==> src/rtl/traffic_light_monitor_if.sv <==
// Consumer-side light bus: controller code in, decoded status out.
// The master drives the code and clear, the slave is the monitor.
interface traffic_light_monitor_if #(
  parameter int CNT_W = 8
);
  logic [2:0]       light;
  logic             err_clr;
  logic             in_sync;
  logic [1:0]       phase;
  logic             err_onehot;
  logic             err_seq;
  logic             err_hold;
  logic             err_sticky;
  logic [CNT_W-1:0] cycle_cnt;

  modport master (
    output light,
    output err_clr,
    input  in_sync,
    input  phase,
    input  err_onehot,
    input  err_seq,
    input  err_hold,
    input  err_sticky,
    input  cycle_cnt
  );

  modport slave (
    input  light,
    input  err_clr,
    output in_sync,
    output phase,
    output err_onehot,
    output err_seq,
    output err_hold,
    output err_sticky,
    output cycle_cnt
  );
endinterface

==> src/rtl/traffic_light_monitor.sv <==
// Light bus checker: decodes phase, flags code/order/dwell errors.
// Dwell check built only with TRAFFIC_LIGHT_MON_HOLD_CHECK_EN defined.
module traffic_light_monitor #(
  parameter int MAX_HOLD = 8,
  parameter int CNT_W    = 8
) (
  input logic                    clk,
  input logic                    rst,
  traffic_light_monitor_if.slave bus
);

  if (MAX_HOLD < 1 || MAX_HOLD > 255) begin : g_bad_max_hold
    $error("MAX_HOLD out of range 1..255");
  end

  // Encoding doubles as the phase output code
  typedef enum logic [1:0] {
    SYNC     = 2'b00,
    T_RED    = 2'b01,
    T_YELLOW = 2'b10,
    T_GREEN  = 2'b11
  } state_e;

  state_e           state_q, state_d;
  state_e           code_st, succ_st;
  logic             onehot;
  logic [CNT_W-1:0] cnt_q, cnt_d;
  logic             eo_q, eo_d;
  logic             es_q, es_d;
  logic             eh_d;
  logic             sticky_q, sticky_d;

`ifdef TRAFFIC_LIGHT_MON_HOLD_CHECK_EN
  localparam int HW = $clog2(MAX_HOLD + 1);
  logic [HW-1:0] hold_q, hold_d;
  logic          eh_q;
`endif

  always_comb begin
    code_st = SYNC;
    onehot  = 1'b1;
    case (bus.light)
      3'b100:  code_st = T_RED;
      3'b010:  code_st = T_GREEN;
      3'b001:  code_st = T_YELLOW;
      default: onehot  = 1'b0;
    endcase
  end

  always_comb begin
    succ_st = SYNC;
    unique case (state_q)
      T_RED:    succ_st = T_YELLOW;
      T_YELLOW: succ_st = T_GREEN;
      T_GREEN:  succ_st = T_RED;
      default:  succ_st = SYNC;
    endcase
  end

  always_comb begin
    state_d = state_q;
    cnt_d   = cnt_q;
    eo_d    = 1'b0;
    es_d    = 1'b0;
    eh_d    = 1'b0;
`ifdef TRAFFIC_LIGHT_MON_HOLD_CHECK_EN
    hold_d  = hold_q;
`endif
    if (!onehot) begin
      eo_d    = 1'b1;
      state_d = SYNC;
`ifdef TRAFFIC_LIGHT_MON_HOLD_CHECK_EN
      hold_d  = '0;
`endif
    end else if (state_q == SYNC) begin
      state_d = code_st;
`ifdef TRAFFIC_LIGHT_MON_HOLD_CHECK_EN
      hold_d  = HW'(1);
`endif
    end else if (code_st == state_q) begin
`ifdef TRAFFIC_LIGHT_MON_HOLD_CHECK_EN
      if (hold_q < HW'(MAX_HOLD)) begin
        hold_d = hold_q + HW'(1);
      end else begin
        eh_d    = 1'b1;
        state_d = SYNC;
        hold_d  = '0;
      end
`endif
    end else begin
      // Illegal successors resync in place onto the new phase
      state_d = code_st;
`ifdef TRAFFIC_LIGHT_MON_HOLD_CHECK_EN
      hold_d  = HW'(1);
`endif
      if (code_st == succ_st) begin
        if (state_q == T_GREEN)
          cnt_d = cnt_q + CNT_W'(1);
      end else begin
        es_d = 1'b1;
      end
    end
  end

  // A new error outranks a simultaneous clear
  assign sticky_d = eo_d | es_d | eh_d
                  | (sticky_q & ~bus.err_clr);

  always_ff @(posedge clk or posedge rst) begin
    if (rst) begin
      state_q  <= SYNC;
      cnt_q    <= '0;
      eo_q     <= 1'b0;
      es_q     <= 1'b0;
      sticky_q <= 1'b0;
    end else begin
      state_q  <= state_d;
      cnt_q    <= cnt_d;
      eo_q     <= eo_d;
      es_q     <= es_d;
      sticky_q <= sticky_d;
    end
  end

`ifdef TRAFFIC_LIGHT_MON_HOLD_CHECK_EN
  always_ff @(posedge clk or posedge rst) begin
    if (rst) begin
      hold_q <= '0;
      eh_q   <= 1'b0;
    end else begin
      hold_q <= hold_d;
      eh_q   <= eh_d;
    end
  end

  assign bus.err_hold = eh_q;
`else
  assign bus.err_hold = 1'b0;
`endif

  assign bus.in_sync    = (state_q != SYNC);
  assign bus.phase      = state_q;
  assign bus.err_onehot = eo_q;
  assign bus.err_seq    = es_q;
  assign bus.err_sticky = sticky_q;
  assign bus.cycle_cnt  = cnt_q;

endmodule

==> src/flat_wrapper.sv <==
// flat-port wrapper written by rule: the top's interface ports become plain ports
module traffic_light_monitor_flat 
#(
  parameter int MAX_HOLD = 8,
  parameter int CNT_W    = 8
)
  (clk, rst, bus_light, bus_err_clr, bus_in_sync, bus_phase, bus_err_onehot, bus_err_seq, bus_err_hold, bus_err_sticky, bus_cycle_cnt);
  traffic_light_monitor_if #(.CNT_W(CNT_W)) bus_i ();
  input logic clk;
  input logic rst;
  input wire logic [$bits(bus_i.light)-1:0] bus_light;
  input wire logic [$bits(bus_i.err_clr)-1:0] bus_err_clr;
  output wire logic [$bits(bus_i.in_sync)-1:0] bus_in_sync;
  output wire logic [$bits(bus_i.phase)-1:0] bus_phase;
  output wire logic [$bits(bus_i.err_onehot)-1:0] bus_err_onehot;
  output wire logic [$bits(bus_i.err_seq)-1:0] bus_err_seq;
  output wire logic [$bits(bus_i.err_hold)-1:0] bus_err_hold;
  output wire logic [$bits(bus_i.err_sticky)-1:0] bus_err_sticky;
  output wire logic [$bits(bus_i.cycle_cnt)-1:0] bus_cycle_cnt;
  assign bus_i.light = bus_light;
  assign bus_i.err_clr = bus_err_clr;
  assign bus_in_sync = bus_i.in_sync;
  assign bus_phase = bus_i.phase;
  assign bus_err_onehot = bus_i.err_onehot;
  assign bus_err_seq = bus_i.err_seq;
  assign bus_err_hold = bus_i.err_hold;
  assign bus_err_sticky = bus_i.err_sticky;
  assign bus_cycle_cnt = bus_i.cycle_cnt;
  traffic_light_monitor #(.MAX_HOLD(MAX_HOLD), .CNT_W(CNT_W)) u_core (.clk(clk), .rst(rst), .bus(bus_i));
endmodule
==> config.mk <==
export PLATFORM = ihp-sg13g2
export DESIGN_NAME = traffic_light_monitor_flat
export DESIGN_NICKNAME = d
export VERILOG_FILES = /design/src/rtl/traffic_light_monitor_if.sv /design/src/rtl/traffic_light_monitor.sv /design/src/flat_wrapper.sv
export SDC_FILE = /design/constraint.sdc
export NUM_CORES = 1
export LEC_CHECK = 0
export ABC_CLOCK_PERIOD_IN_PS = 800
export BUFFER_PORTS_ARGS = -buffer_cell sg13g2_buf_2
export CAP_MARGIN = 20
export CELL_PAD_IN_SITES_DETAIL_PLACEMENT = 0
export CELL_PAD_IN_SITES_GLOBAL_PLACEMENT = 1
export CORE_AREA = 18 18 81 84
export DETAILED_ROUTE_END_ITERATION = 10
export DIE_AREA = 0 0 99 102
export GPL_TIMING_DRIVEN = 0
export PLACE_DENSITY_LB_ADDON = 0.15
export SYNTH_ARGS = -nofsm -noshare
export SYNTH_HDL_FRONTEND = slang
export SYNTH_SLANG_ARGS = --single-unit
export TNS_END_PERCENT = 100
==> constraint.sdc <==
create_clock -name clk -period 0.8 [get_ports clk]
set_input_delay 0.16 -clock clk [delete_from_list [all_inputs] [get_ports clk]]
set_output_delay 0.16 -clock clk [all_outputs]
set_load 0.05 [all_outputs]
==> ihp-sg13g2_excerpts/config.mk <==
# Excerpt of ihp-sg13g2/config.mk
# A value set with ?= is a default, which the design's own settings replace.
export DONT_USE_CELLS += \
sg13g2_lgcp_1 \
sg13g2_sighold \
sg13g2_slgcp_1 \
sg13g2_dfrbp_2
export CORE_MARGIN ?= 17.5
export PLACE_DENSITY ?= 0.65
export MIN_ROUTING_LAYER    ?= Metal2
export MAX_ROUTING_LAYER    ?= Metal5
==> ihp-sg13g2_excerpts/tech.lef <==
# Excerpt of ihp-sg13g2/lef/sg13g2_tech.lef
LAYER Metal2
  TYPE ROUTING ;
  DIRECTION VERTICAL ;
  PITCH 0.48 ;
  WIDTH 0.20 ;
END Metal2
LAYER Metal3
  TYPE ROUTING ;
  DIRECTION HORIZONTAL ;
  PITCH 0.42 ;
  WIDTH 0.20 ;
END Metal3
LAYER Metal4
  TYPE ROUTING ;
  DIRECTION VERTICAL ;
  PITCH 0.48 ;
  WIDTH 0.20 ;
END Metal4
LAYER Metal5
  TYPE ROUTING ;
  DIRECTION HORIZONTAL ;
  PITCH 0.42 ;
  WIDTH 0.20 ;
END Metal5
# Excerpt of ihp-sg13g2/lef/sg13g2_stdcell.lef
SITE CoreSite
  CLASS CORE ;
  SIZE 0.48 BY 3.78 ;
END CoreSite
==> ihp-sg13g2_excerpts/setRC.tcl <==
# Excerpt of ihp-sg13g2/setRC.tcl
# kohm/um and pF/um, for estimates until the routed wires are extracted.
set_layer_rc -layer Metal2 -resistance 2.53519E-03 -capacitance 1.69121E-04
set_layer_rc -layer Metal3 -resistance 1.54329E-03 -capacitance 1.82832E-04
set_layer_rc -layer Metal4 -resistance 6.31424E-04 -capacitance 1.66454E-04
set_layer_rc -layer Metal5 -resistance 6.84051E-04 -capacitance 8.57431E-05
set_wire_rc -signal -resistance 2.07259E-03 -capacitance 1.73072E-04
set_wire_rc -clock -resistance 2.48603E-03 -capacitance 1.44812E-04
==> ihp-sg13g2_excerpts/cells.lib <==
/* An excerpt, not the whole library; the values are those that the flow read. Cells: for some kinds
   of gate, the type with the most total area after synthesis of the first run. It also covers part
   of the worst setup path after layout of the first run. Some of that path's arcs have their delay
   table, with only the index points near the path's slews and loads. The other tables are samples,
   cut to their first index points. Other cells, attributes and tables are omitted. */
/* ihp-sg13g2/lib/sg13g2_stdcell_typ_1p20V_25C.lib */
library (sg13g2_stdcell_typ_1p20V_25C) {
  delay_model : table_lookup;
  capacitive_load_unit (1,pf);
  leakage_power_unit : "1pW";
  time_unit : "1ns";
  voltage_unit : "1V";
  input_threshold_pct_fall : 50;
  input_threshold_pct_rise : 50;
  nom_temperature : 25;
  nom_voltage : 1.2;
  output_threshold_pct_fall : 50;
  output_threshold_pct_rise : 50;
  slew_lower_threshold_pct_fall : 20;
  slew_lower_threshold_pct_rise : 20;
  slew_upper_threshold_pct_fall : 80;
  slew_upper_threshold_pct_rise : 80;
  operating_conditions (sg13g2_stdcell_typ_1p20V_25C) {
    process : 1;
    temperature : 25;
    voltage : 1.2;
  }
  lu_table_template (TIMING_DELAY_7x7ds1) {
    variable_1 : input_net_transition;
    variable_2 : total_output_net_capacitance;
  }
  power_lut_template (passive_POWER_7x1ds1) {
    variable_1 : input_transition_time;
  }
  cell (sg13g2_buf_1) {
    area : 7.2576;
    pin (X) {
      direction : "output";
      function : "A";
      timing () {
        related_pin : "A";
        timing_sense : positive_unate;
        timing_type : combinational;
        cell_fall (TIMING_DELAY_7x7ds1) {
          index_1 ("0.0186, 0.0966");
          index_2 ("0.001, 0.0234, 0.039");
          values ( \
            "0.0526983, 0.107891, 0.142774", \
            "0.0854813, 0.142136, 0.177085" \
          );
        }
      }
    }
    pin (A) {
      direction : "input";
      capacitance : 0.00226339;
    }
  }
  cell (sg13g2_buf_8) {
    area : 23.5872;
    cell_leakage_power : 692.69;
    pin (X) {
      direction : "output";
      function : "A";
      timing () {
        related_pin : "A";
        timing_sense : positive_unate;
        timing_type : combinational;
        cell_fall (TIMING_DELAY_7x7ds1) {
          index_1 ("0.0186, 0.0966, 0.174");
          index_2 ("0.001, 0.1872, 0.312");
          values ( \
            "0.0630408, 0.128584, 0.164302", \
            "0.100198, 0.166951, 0.202729", \
            "0.124937, 0.193854, 0.229647" \
          );
        }
      }
    }
    pin (A) {
      direction : "input";
      capacitance : 0.00856578;
    }
  }
  cell (sg13g2_dfrbpq_1) {
    area : 48.9888;
    cell_leakage_power : 510.516;
    pin (Q) {
      direction : "output";
      function : "IQ";
    }
    pin (CLK) {
      direction : "input";
      capacitance : 0.00276968;
      internal_power () {
        rise_power (passive_POWER_7x1ds1) {
          index_1 ("0.0186, 0.0966, 0.174");
          values ( \
            "0.0110468, 0.0106605, 0.0106869" \
          );
        }
      }
    }
    pin (D) {
      direction : "input";
      capacitance : 0.00141962;
    }
    pin (RESET_B) {
      direction : "input";
      capacitance : 0.00508666;
    }
    ff (IQ,IQN) {
      clear : "RESET_B'";
      clocked_on : "CLK";
      next_state : "D";
    }
  }
  cell (sg13g2_dfrbpq_2) {
    area : 50.8032;
    pin (Q) {
      direction : "output";
      function : "IQ";
      timing () {
        related_pin : "CLK";
        timing_sense : non_unate;
        timing_type : rising_edge;
        cell_fall (TIMING_DELAY_7x7ds1) {
          index_1 ("0.0186, 0.0966");
          index_2 ("0.001, 0.0468");
          values ( \
            "0.166796, 0.229169", \
            "0.204373, 0.266674" \
          );
        }
      }
    }
    pin (CLK) {
      direction : "input";
      capacitance : 0.00277906;
    }
    pin (D) {
      direction : "input";
      capacitance : 0.00142328;
    }
    pin (RESET_B) {
      direction : "input";
      capacitance : 0.00513072;
    }
    ff (IQ,IQN) {
      clear : "RESET_B'";
      clocked_on : "CLK";
      next_state : "D";
    }
  }
  cell (sg13g2_or2_2) {
    area : 10.8864;
    pin (X) {
      direction : "output";
      function : "(A+B)";
      timing () {
        related_pin : "A";
        timing_sense : positive_unate;
        timing_type : combinational;
        cell_fall (TIMING_DELAY_7x7ds1) {
          index_1 ("0.0186, 0.0966");
          index_2 ("0.001, 0.0468, 0.078");
          values ( \
            "0.120569, 0.199018, 0.236608", \
            "0.151225, 0.230196, 0.268125" \
          );
        }
      }
    }
    pin (A) {
      direction : "input";
      capacitance : 0.00245609;
    }
    pin (B) {
      direction : "input";
      capacitance : 0.00228363;
    }
  }
  cell (sg13g2_xnor2_1) {
    area : 14.5152;
    cell_leakage_power : 194.767;
    pin (Y) {
      direction : "output";
      function : "!(A^B)";
    }
    pin (A) {
      direction : "input";
      capacitance : 0.00562179;
    }
    pin (B) {
      direction : "input";
      capacitance : 0.00508831;
    }
  }
}
Use of the excerpt's cells after synthesis of the first run
Instances and area: dfrbpq_1 (count 13, total area 636.9 um^2); xnor2_1 (count 9, total area 130.6 um^2); buf_8 (count 2, total area 47.2 um^2); or2_2 (count 1, total area 10.9 um^2); buf_1 (count 1, total area 7.3 um^2); types not in the excerpt (15) (count 30, total area 290.3 um^2); total (count 56, total area 1123.1 um^2).

Slew, load and delay along the final worst setup path of the first run
Extracted parasitics: loads include the wires, and delays are computed at the effective capacitance, not at the whole load.

Kind: register to output. Clock arrival at the launching flip-flop: 0.1712 ns.

Arcs: dfrbpq_2 (arc CLK->Q, edges rise->fall, input wire delay 0.0000 ns, input transition 0.0754 ns, load capacitance 0.0066 pF, cell delay 0.2018 ns, arrival at the output 0.3730 ns); buf_1 (arc A->X, edges fall->fall, input wire delay 0.0000 ns, input transition 0.0247 ns, load capacitance 0.0088 pF, cell delay 0.0744 ns, arrival at the output 0.4475 ns); buf_8 (arc A->X, edges fall->fall, input wire delay 0.0000 ns, input transition 0.0361 ns, load capacitance 0.0201 pF, cell delay 0.0781 ns, arrival at the output 0.5256 ns); or2_2 (arc A->X, edges fall->fall, input wire delay 0.0001 ns, input transition 0.0234 ns, load capacitance 0.0094 pF, cell delay 0.1368 ns, arrival at the output 0.6625 ns); buf_8 (arc A->X, edges fall->fall, input wire delay 0.0001 ns, input transition 0.0416 ns, load capacitance 0.0533 pF, cell delay 0.0921 ns, arrival at the output 0.7548 ns).

Data arrival time: 0.7554 ns. Required time: 0.6400 ns. Setup slack: -0.1154 ns.

==> results of run 1 <==
-- critical path, delay by kind of cell, from the launching register on --
kind / cells / cell delay (ps)
flip-flops: 1 / 200
AND/OR/NAND/NOR: 1 / 140
buffers and inverters: 3 / 240
-- flip-flops by register name, summed over array words and instances (netlist names) --
name,count
u_core.bus.cycle_cnt,8
u_core.bus.phase,2
u_core.bus.err_onehot,1
u_core.bus.err_seq,1
u_core.bus.err_sticky,1
-- synthesized netlist by cell type (all sizes together) --
cell type / number / area [um^2]
or3: 1 / 12.7
xnor2: 9 / 131
and2: 3 / 27.2
or2: 1 / 10.9
nand4: 3 / 32.7
o21ai: 3 / 27.2
tielo: 1 / 7.26
nand3: 3 / 27.2
nor2: 4 / 29.0
xor2: 2 / 29.0
nor2b: 4 / 43.5
buf: 3 / 54.4
inv: 1 / 5.44
a22oi: 1 / 10.8
dfrbpq: 13 / 637
and4: 1 / 14.5
nand2: 2 / 14.5
nand2b: 1 / 9.07
-- cell type report --
class                   count  area share
inverters                   1     0.00363
repair buffers             29       0.223
multi-input cells          38       0.282
plain buffers               3      0.0363
clock inverters             1     0.00363
clock buffers               3      0.0182
flip-flops and latches     13       0.429
tie cells                   1     0.00484
-- stage by stage --
| step | cells | setup slack, ps | total power (uW) | TNS (ps) |
|---|---|---|---|---|
| 2_1_floorplan | 56 | -222 | 1100 | -1180 |
| 3_3_place_gp | 74 | -185 | 1160 | -847 |
| 3_5_place_dp | 77 | -182 | 1160 | -967 |
| 4_1_cts | 87 | -128 | 1390 | -757 |
| 5_1_grt | 89 | -183 | 1440 | -1340 |
| 6_report | 89 | -115 | 1390 | -753 |
-- power groups by stage --
stage	Combinational, uW	Clock [uW]	Sequential, uW
2_1_floorplan	70.2	0	1030
3_3_place_gp	200	0	960
3_5_place_dp	202	0	962
4_1_cts	223	226	938
5_1_grt	257	247	940
6_report	240	215	939
-- routing by layer --
| metal | wire, um | vias up | share of wire | global-route usage |
|---|---|---|---|---|
| Metal1 | - | 259 | - | - |
| Metal2 | 1100 | 195 | 0.57 | 0.0790 |
| Metal3 | 846 | 0 | 0.43 | 0.0427 |
| Metal4 | 0 | 0 | 0 | 0 |
| Metal5 | 0 | - | 0 | 0 |
-- what timing repair did --
item                                    4_1_cts  5_1_grt
endpoints found under the setup margin        8       12
pin swaps                                     3        4
hold buffers                                  0        0
setup buffers                                 6        2
gates resized for setup                       5       10
-- kinds of logic after synthesis --
family                 Yosys count  share of synthesized area
AO/OA/AOI/OAI                    4                     0.0339
AND/OR/NAND/NOR                 23                      0.197
buffers and inverters            4                     0.0533
flip-flops                      13                      0.567
XOR/XNOR                        11                      0.142
other                            1                    0.00646
-- path summary, 6_finish.rpt --
| check | startpoint | end | slack, ps | cells past startpoint |
|---|---|---|---|---|
| hold / removal | bus_light[0] | u_core.bus.phase[0] | 160 | 2 |
| setup reg to reg | u_core.bus.phase[0] | u_core.bus.cycle_cnt[1] | -110 | 6 |
| max in group asynchronous | rst | u_core.bus.cycle_cnt[0] | 330 | 3 |
| hold reg to reg | u_core.bus.cycle_cnt[7] | u_core.bus.cycle_cnt[7] | 290 | 1 |
| min in group asynchronous | rst | u_core.bus.cycle_cnt[3] | 380 | 3 |
| setup / recovery | u_core.bus.phase[0] | bus_in_sync | -120 | 4 |
==> results.py, run 1 <==
metrics = {
    "run_status": {
        "status": "finished with violations",
        "violations": "negative setup slack",
    },
    "pwr": {
        "p_seq_frac": 0.674,
        "p_int_uw": 1100,
        "cellLeakagePower_uw": 0.167,
        "power_density_nw_per_um2": 930,
        "p_comb_frac": 0.172,
        "switchingPower_uw": 293,
        "sw_frac_of_total": 0.210,
        "p_clk_frac": 0.154,
        "ir_drop_mv": 3.17,
    },
    "route": {
        "ant_nets": 0,
        "routedWlPerCell_um": 21.9,
        "drt_iter0_markers": 9,
        "post-route-drc-count": 0,
        "via_per_inst": 5.10,
        "via_count": 454,
        "drtPass1Iterations": 3,
        "drt_wl_total_um": 1950,
    },
    "global_route": {
        "grt.overflow.total": 0,
        "grt_max_degree": 9,
        "antenna_found_initial": 0,
        "grt_pass1_wl_um": 3180,
        "grt_usage": 0.0295,
        "grt_pass1_vias": 518,
    },
    "final_layout": {
        "final_util": 0.374,
        "final_common_cell": "buf_2",
        "final.fill_count": 259,
        "drive_gt1_frac": 0.382,
        "area.growth.synth_to_final_pct": 33.4,
        "multi_input_comb_area_um2": 423,
        "insertedDiodeCount": 0,
        "design_area_um2": 1500,
        "nets": 96,
        "final_cell_mix": "buf_2, dfrbpq_1, xnor2_1",
        "regArea_um2": 642,
    },
    "floorplan": {
        "start_util": 0.280,
        "io_pins": 21,
        "dieArea_um2": 10100,
        "die_h_um": 102,
        "rows": 17,
        "die_w_um": 99,
        "tap_cells": 0,
        "coreArea_um2": 4010,
    },
    "sta": {
        "setup_violations": 9,
        "post-route-period-util": 1.14,
        "fmaxAchievable_mhz": 1090,
        "slew_violations": 0,
        "fin_ws_ps": -115,
        "tightestPinTransition_ps": 221,
        "period_needed_ps": 915,
        "rsz0062_at_grt": "yes",
        "whs_ps": 163,
        "hold_viol_final": 0,
        "drv_fanout": 0,
        "timing.slew.headroom": 0.912,
        "finClkSkew_ps": 0.270,
    },
    "clock_tree": {
        "cts_buffer_depth": 2,
        "numCtsBuffers": 3,
        "cts_root_buf": "buf_2",
        "cts_tree": "built",
        "cts_sinks": 13,
        "insertion_delay_ps": 170,
        "clk_pin_slew_ps": 80,
        "cts_max_level": 1,
    },
    "worst_setup_path": {
        "crit_type": "reg -> out",
        "worstPathArrival_ps": 760,
        "critical_path_required_ps": 640,
        "crit_path_max_fanout": 4,
        "slowest_stage": "dfrbpq_2",
        "cpMostUsedCell": "buf_8",
        "cpPeakStageDelay_ps": 200,
        "crit_path_cell_trace": "buf_1 -> buf_8 -> or2_2 -> buf_8",
        "start_kind": "flop",
        "critPathCaptureType": "output port",
    },
    "hold_path": {
        "hold_class": "in -> reg",
    },
    "placement": {
        "portBuffers": 18,
        "post-dp-hpwl_um": 1440,
        "placed_area_um2": 1310,
        "gp_congestion": 0.455,
    },
    "yosys": {
        "synth_warnings": 1,
        "synth.cell_area_um2": 1120,
        "ys_seq_area_frac": 0.567,
        "syn_avg_cell_area_um2": 20.1,
        "synthCells": 56,
        "synth-seq-cells": 13,
        "synthesis.nets": 62,
        "synth_cell_types": 20,
    },
    "flow_run": {
        "maxCapViolCount": 0,
    },
}
(Power assumes the default switching activity.)
==> run 2, diff against run 1 <==
--- a/config.mk
+++ b/config.mk
@@ -14,7 +14,7 @@
 export DETAILED_ROUTE_END_ITERATION = 10
 export DIE_AREA = 0 0 99 102
 export GPL_TIMING_DRIVEN = 0
-export PLACE_DENSITY_LB_ADDON = 0.15
+export PLACE_DENSITY = 0.61
 export SYNTH_ARGS = -nofsm -noshare
 export SYNTH_HDL_FRONTEND = slang
 export SYNTH_SLANG_ARGS = --single-unit
==> run 2 against run 1 <==
The run still ends with negative setup slack unresolved. Clock skew increased by 3.7 ps. Worst setup slack worse by 5.8 ps. Die area unchanged. Flip-flop and latch count stayed put. First-iteration DRC count up 22%. Critical endpoint is now u_core.bus.cycle_cnt[7].
==> results.py, run 2 (same netlist as run 1, synthesis figures left out) <==
metrics = {
    "run_status": {
        "status": "finished with violations",
        "violations": "negative setup slack",
    },
    "sta": {
        "tightestPinTransition_ps": 227,
        "post-route-period-util": 1.15,
        "hold_viol_final": 0,
        "slew_violations": 0,
        "finClkSkew_ps": 3.92,
        "fmaxAchievable_mhz": 1090,
        "period_needed_ps": 921,
        "timing.slew.headroom": 0.909,
        "rsz0062_at_grt": "yes",
        "drv_fanout": 0,
        "tns_ps": -730,
        "fin_ws_ps": -121,
        "setup_violations": 8,
    },
    "floorplan": {
        "tap_cells": 0,
        "dieArea_um2": 10100,
        "start_util": 0.280,
        "io_pins": 21,
        "rows": 17,
        "coreArea_um2": 4010,
        "die_w_um": 99,
        "die_h_um": 102,
    },
    "hold_path": {
        "hold_depth": 3,
        "hold_class": "in -> reg",
    },
    "worst_setup_path": {
        "worstPathArrival_ps": 990,
        "cpPeakStageDelay_ps": 200,
        "critPathCaptureType": "flop",
        "critical_path_required_ps": 870,
        "crit_type": "reg -> reg",
        "r2r_cells": 5,
        "start_kind": "flop",
        "crit_path_cell_trace": "nor2b_2 -> and4_1 -> buf_8 -> nand4_1 -> xnor2_1",
        "slowest_stage": "dfrbpq_2",
        "crit_path_max_fanout": 5,
    },
    "pwr": {
        "p_int_uw": 1090,
        "power_density_nw_per_um2": 967,
        "switchingPower_uw": 293,
        "sw_frac_of_total": 0.212,
        "ir_drop_mv": 2.98,
        "cellLeakagePower_uw": 0.168,
        "p_comb_frac": 0.164,
        "p_clk_frac": 0.157,
        "power_uw": 1380,
        "p_seq_frac": 0.679,
    },
    "final_layout": {
        "nets": 93,
        "final_cell_mix": "buf_2, dfrbpq_1, xnor2_1",
        "stdcell_count": 86,
        "design_area_um2": 1430,
        "insertedDiodeCount": 0,
        "final_util": 0.357,
        "largest_reg_flops": 8,
        "area.growth.synth_to_final_pct": 27.3,
        "drive_gt1_frac": 0.372,
        "final_common_cell": "buf_2",
    },
    "global_route": {
        "grt.overflow.total": 0,
        "grt_max_degree": 9,
        "antenna_found_initial": 0,
        "grt_pass1_wl_um": 3160,
        "grt_usage": 0.0286,
        "grt_pass1_vias": 490,
    },
    "flow_run": {
        "maxCapViolCount": 0,
    },
    "placement": {
        "placed_area_um2": 1310,
        "portBuffers": 18,
        "gp_congestion": 0.489,
        "placedCellCount": 77,
    },
    "clock_tree": {
        "numCtsBuffers": 3,
        "cts_root_buf": "buf_2",
        "insertion_delay_ps": 170,
        "cts_tree": "built",
        "clk_pin_slew_ps": 70,
        "cts_buffer_depth": 2,
        "cts_max_level": 1,
        "ctsHoldBuffers": 0,
        "cts_sinks": 13,
    },
    "route": {
        "routedWlPerCell_um": 22.7,
        "drt_iter0_markers": 11,
        "post-route-drc-count": 0,
        "ant_nets": 0,
        "via_per_inst": 5.23,
        "via_count": 450,
        "wl_metal2_um": 967,
        "drtPass1Iterations": 2,
        "metal3RoutedLength_um": 953,
        "drt_wl_total_um": 1950,
        "dr_wl_metal4_um": 32,
        "highest_layer": "Metal4",
    },
}
run 2: cell count changes in the layout (fill, tap and decap cells not counted), sizes merged:
cell,delta
buf,-3
run 2: critical path: cells and delay by family (launching register included):
kind	cells	cell delay (ps)
flops	1	200
simple gates	3	420
xor+xnor	1	120
buf+inv	1	80
run 2: power by group through the flow:
stage               Sequential (uW)  Combinational, uW  Clock (uW)
finish                          938                227         217
global route                    940                241         251
CTS                             938                225         226
detailed placement              961                204           0
global placement                961                199           0
floorplan                      1030               70.2           0
run 2: path summary, 6_finish.rpt:
path | start | to | slack, ps
min | bus_light[2] | u_core.bus.phase[0] | 150
max in group asynchronous | rst | u_core.bus.cycle_cnt[7] | 120
min in group asynchronous | rst | u_core.bus.cycle_cnt[0] | 380
min reg2reg | u_core.bus.cycle_cnt[7] | u_core.bus.cycle_cnt[7] | 290
max reg2reg | u_core.bus.phase[0] | u_core.bus.cycle_cnt[7] | -120
max | u_core.bus.phase[0] | u_core.bus.cycle_cnt[7] | -120
run 2: layout make-up:
type | instances | area (um^2)
buffer | 3 | 54.4
clock buffer | 3 | 27.2
clock inverter | 1 | 5.44
fill | 269 | 2580
inverter | 1 | 5.44
multi-input combinational | 38 | 423
sequential | 13 | 642
tie | 1 | 7.26
timing repair buffer | 26 | 265
run 2: what timing repair did:
item	4_1_cts	5_1_grt
pin swaps	2	4
cloned	0	0
setup buffers	4	1
endpoints found under the setup margin	8	12
gates resized for setup	5	4
run 2: stage by stage:
step	hold slack [ps]	setup WS (ps)
final	154	-121
after global routing	149	-197
after CTS	147	-136
after detailed placement	273	-239
after global placement	270	-169
after floorplan	216	-222
run 2: metal layers:
| layer | track usage | vias to the layer above |
|---|---|---|
| Metal5 | 0 | - |
| Metal2 | 0.0658 | 191 |
| Metal3 | 0.0498 | 6 |
| Metal1 | - | 253 |
| Metal4 | 0 | 0 |
==> run 3, diff against run 2 <==
--- a/config.mk
+++ b/config.mk
@@ -5,6 +5,7 @@
 export SDC_FILE = /design/constraint.sdc
 export NUM_CORES = 1
 export LEC_CHECK = 0
+export ABC_AREA = 1
 export ABC_CLOCK_PERIOD_IN_PS = 800
 export BUFFER_PORTS_ARGS = -buffer_cell sg13g2_buf_2
 export CAP_MARGIN = 20
@@ -14,7 +15,7 @@
 export DETAILED_ROUTE_END_ITERATION = 10
 export DIE_AREA = 0 0 99 102
 export GPL_TIMING_DRIVEN = 0
-export PLACE_DENSITY = 0.61
+export PLACE_DENSITY = 0.63
 export SYNTH_ARGS = -nofsm -noshare
 export SYNTH_HDL_FRONTEND = slang
 export SYNTH_SLANG_ARGS = --single-unit
==> run 3 against run 2 <==
Highest routed layer unchanged. The flow still finishes with violations (negative setup slack). Via count rose by 20%. Hold slack improved by 57 ps. Final cell count rose by 29%. First-iteration DRC count rose by 130%.
==> results.py, run 3 <==
metrics = {
    "global_route": {
        "antenna_found_initial": 0,
        "grt_pass1_wl_um": 3390,
        "grt.overflow.total": 0,
        "grt_pass1_vias": 524,
        "grt_max_degree": 9,
        "grt_usage": 0.0319,
    },
    "sta": {
        "setup_violations": 11,
        "rsz0062_at_grt": "yes",
        "tns_ps": -595,
        "fin_ws_ps": -75.4,
        "fmaxAchievable_mhz": 1140,
        "finClkSkew_ps": 8.35,
        "whs_ps": 211,
        "period_needed_ps": 875,
        "slew_violations": 0,
        "timing.slew.headroom": 0.910,
        "post-route-period-util": 1.09,
        "hold_viol_final": 0,
        "drv_fanout": 0,
        "tightestPinTransition_ps": 226,
    },
    "yosys": {
        "synthesis.nets": 75,
        "synth_cell_types": 17,
        "synth-seq-cells": 13,
        "synth_warnings": 1,
        "synth_most_common_cell": "dfrbpq_1",
        "synth_commonest_cells": "dfrbpq_1, nand2_1, inv_1",
        "ys_seq_area_frac": 0.566,
        "yosysTopAreaCell": "dfrbpq_1",
        "synth.cell_area_um2": 1120,
        "yosys-top-cells-area": "dfrbpq_1, nand2_1, xnor2_1, nand3_1, inv_1",
        "synth_ff_type": "dfrbpq_1",
        "syn_avg_cell_area_um2": 16.3,
        "synthCells": 69,
        "synth_top_area_share": 0.566,
    },
    "clock_tree": {
        "clk_pin_slew_ps": 80,
        "cts_tree": "built",
        "cts_root_buf": "buf_2",
        "numCtsBuffers": 3,
        "cts_sinks": 13,
        "cts_buffer_depth": 2,
        "insertion_delay_ps": 180,
        "ctsHoldBuffers": 0,
        "cts_max_level": 1,
    },
    "worst_setup_path": {
        "path_buf_inv": 1,
        "cp_top_family": "simple AND/OR/NAND/NOR gates",
        "cpPeakStageDelay_ps": 210,
        "start_kind": "flop",
        "critPathCaptureType": "flop",
        "r2r_slack_ps": -80,
        "worstPathArrival_ps": 950,
        "r2r_cells": 5,
        "slowest_stage": "dfrbpq_2",
        "cp_num_cells": 5,
        "crit_path_cell_trace": "nand3_1 -> nor2_2 -> buf_2 -> nand2_1 -> xnor2_1",
        "crit_type": "reg -> reg",
        "critical_path_required_ps": 870,
        "crit_path_max_fanout": 4,
    },
    "final_layout": {
        "insertedDiodeCount": 0,
        "largest_reg_flops": 8,
        "area.growth.synth_to_final_pct": 43.7,
        "final_cell_mix": "buf_2, buf_1, nand2_2, dfrbpq_1",
        "final.fill_count": 267,
        "design_area_um2": 1620,
        "final_common_cell": "buf_2",
        "nets": 118,
        "drive_gt1_frac": 0.477,
    },
    "hold_path": {
        "hold_depth": 4,
        "hold_class": "in -> reg",
    },
    "pwr": {
        "power_uw": 1510,
        "power_density_nw_per_um2": 931,
        "cellLeakagePower_uw": 0.157,
        "ir_drop_mv": 7.94,
    },
    "run_status": {
        "violations": "negative setup slack",
        "status": "finished with violations",
    },
    "floorplan": {
        "tap_cells": 0,
        "die_w_um": 99,
        "coreArea_um2": 4010,
        "start_util": 0.281,
        "io_pins": 21,
        "dieArea_um2": 10100,
        "rows": 17,
        "die_h_um": 102,
    },
    "route": {
        "ant_nets": 0,
        "drtPass1Iterations": 4,
        "via_per_inst": 4.85,
        "drt_iter0_markers": 25,
        "routedWlPerCell_um": 19.9,
        "via_count": 538,
        "drt_wl_total_um": 2210,
        "post-route-drc-count": 0,
    },
    "placement": {
        "portBuffers": 19,
        "placed_area_um2": 1340,
        "post-dp-hpwl_um": 1480,
        "gp_congestion": 0.482,
    },
    "flow_run": {
        "maxCapViolCount": 0,
    },
}
run 3: cell count changes after synthesis, moves of 3 or more:
cell     change
nand4_1      -3
a21oi_1      +5
o21ai_1      -3
nand2_1     +10
nand3_1      +4
and2_1       -3
xnor2_1      -3
inv_1        +9
run 3: cell type report:
cell class | count | area (um^2) | share of cell area
Inverter | 11 | 72.6 | 0.0449
Tie cell | 1 | 7.26 | 0.00449
Timing Repair Buffer | 38 | 396 | 0.245
Buffer | 1 | 7.26 | 0.00449
Multi-Input combinational cell | 43 | 457 | 0.283
Sequential cell | 13 | 644 | 0.398
Clock inverter | 1 | 5.44 | 0.00337
Clock buffer | 3 | 27.2 | 0.0168
run 3: per-layer routing:
metal / vias to the layer above / wire length (um) / global-route usage
Metal1: 308 / - / -
Metal2: 217 / 1250 / 0.0846
Metal3: 13 / 921 / 0.0468
Metal4: 0 / 42 / 0
Metal5: - / 0 / 0
run 3: cell families (layout without fill, tap and decap cells):
group	count (synthesis)	count (layout)	share of synthesized area
simple gates	31	31	0.232
flops	13	13	0.566
buf+inv	12	54	0.0645
xor+xnor	7	7	0.0903
compound gates	5	5	0.0403
other cells	1	1	0.00645
run 3: repair_timing:
action / 4_1_cts / 5_1_grt
cloned: 0 / 0
pin swaps: 10 / 6
gates resized for setup: 10 / 15
setup buffers: 13 / 4
setup endpoints to repair: 11 / 16
run 3: where the power goes:
| part | internal [uW] | total, uW | switching [uW] |
|---|---|---|---|
| registers | 921 | 940 | 18.8 |
| clock network | 79.2 | 209 | 130 |
| logic | 153 | 357 | 203 |
run 3: stage by stage:
step | worst slack (ps) | instances | utilization
after CTS | -99.4 | 107 | 0.378
after global routing | -177 | 111 | 0.403
after floorplan | -166 | 69 | -
after global placement | -307 | 88 | 0.331
final | -75.4 | 111 | 0.403
after detailed placement | -320 | 90 | 0.334
run 3: tightest hold or removal path, cell delays in order:
cell and delay (ps):
buf_2 50, inv_1 30, a21oi_1 60, nand2_1 50
run 3: path summary, 6_finish.rpt:
check | from | endpoint
setup / recovery | u_core.bus.phase[1] | u_core.bus.cycle_cnt[6]
hold reg to reg | u_core.bus.cycle_cnt[7] | u_core.bus.cycle_cnt[7]
setup reg to reg | u_core.bus.phase[1] | u_core.bus.cycle_cnt[6]
max in group asynchronous | rst | u_core.bus.cycle_cnt[0]
hold / removal | bus_err_clr | u_core.bus.err_sticky
min in group asynchronous | rst | u_core.bus.cycle_cnt[6]
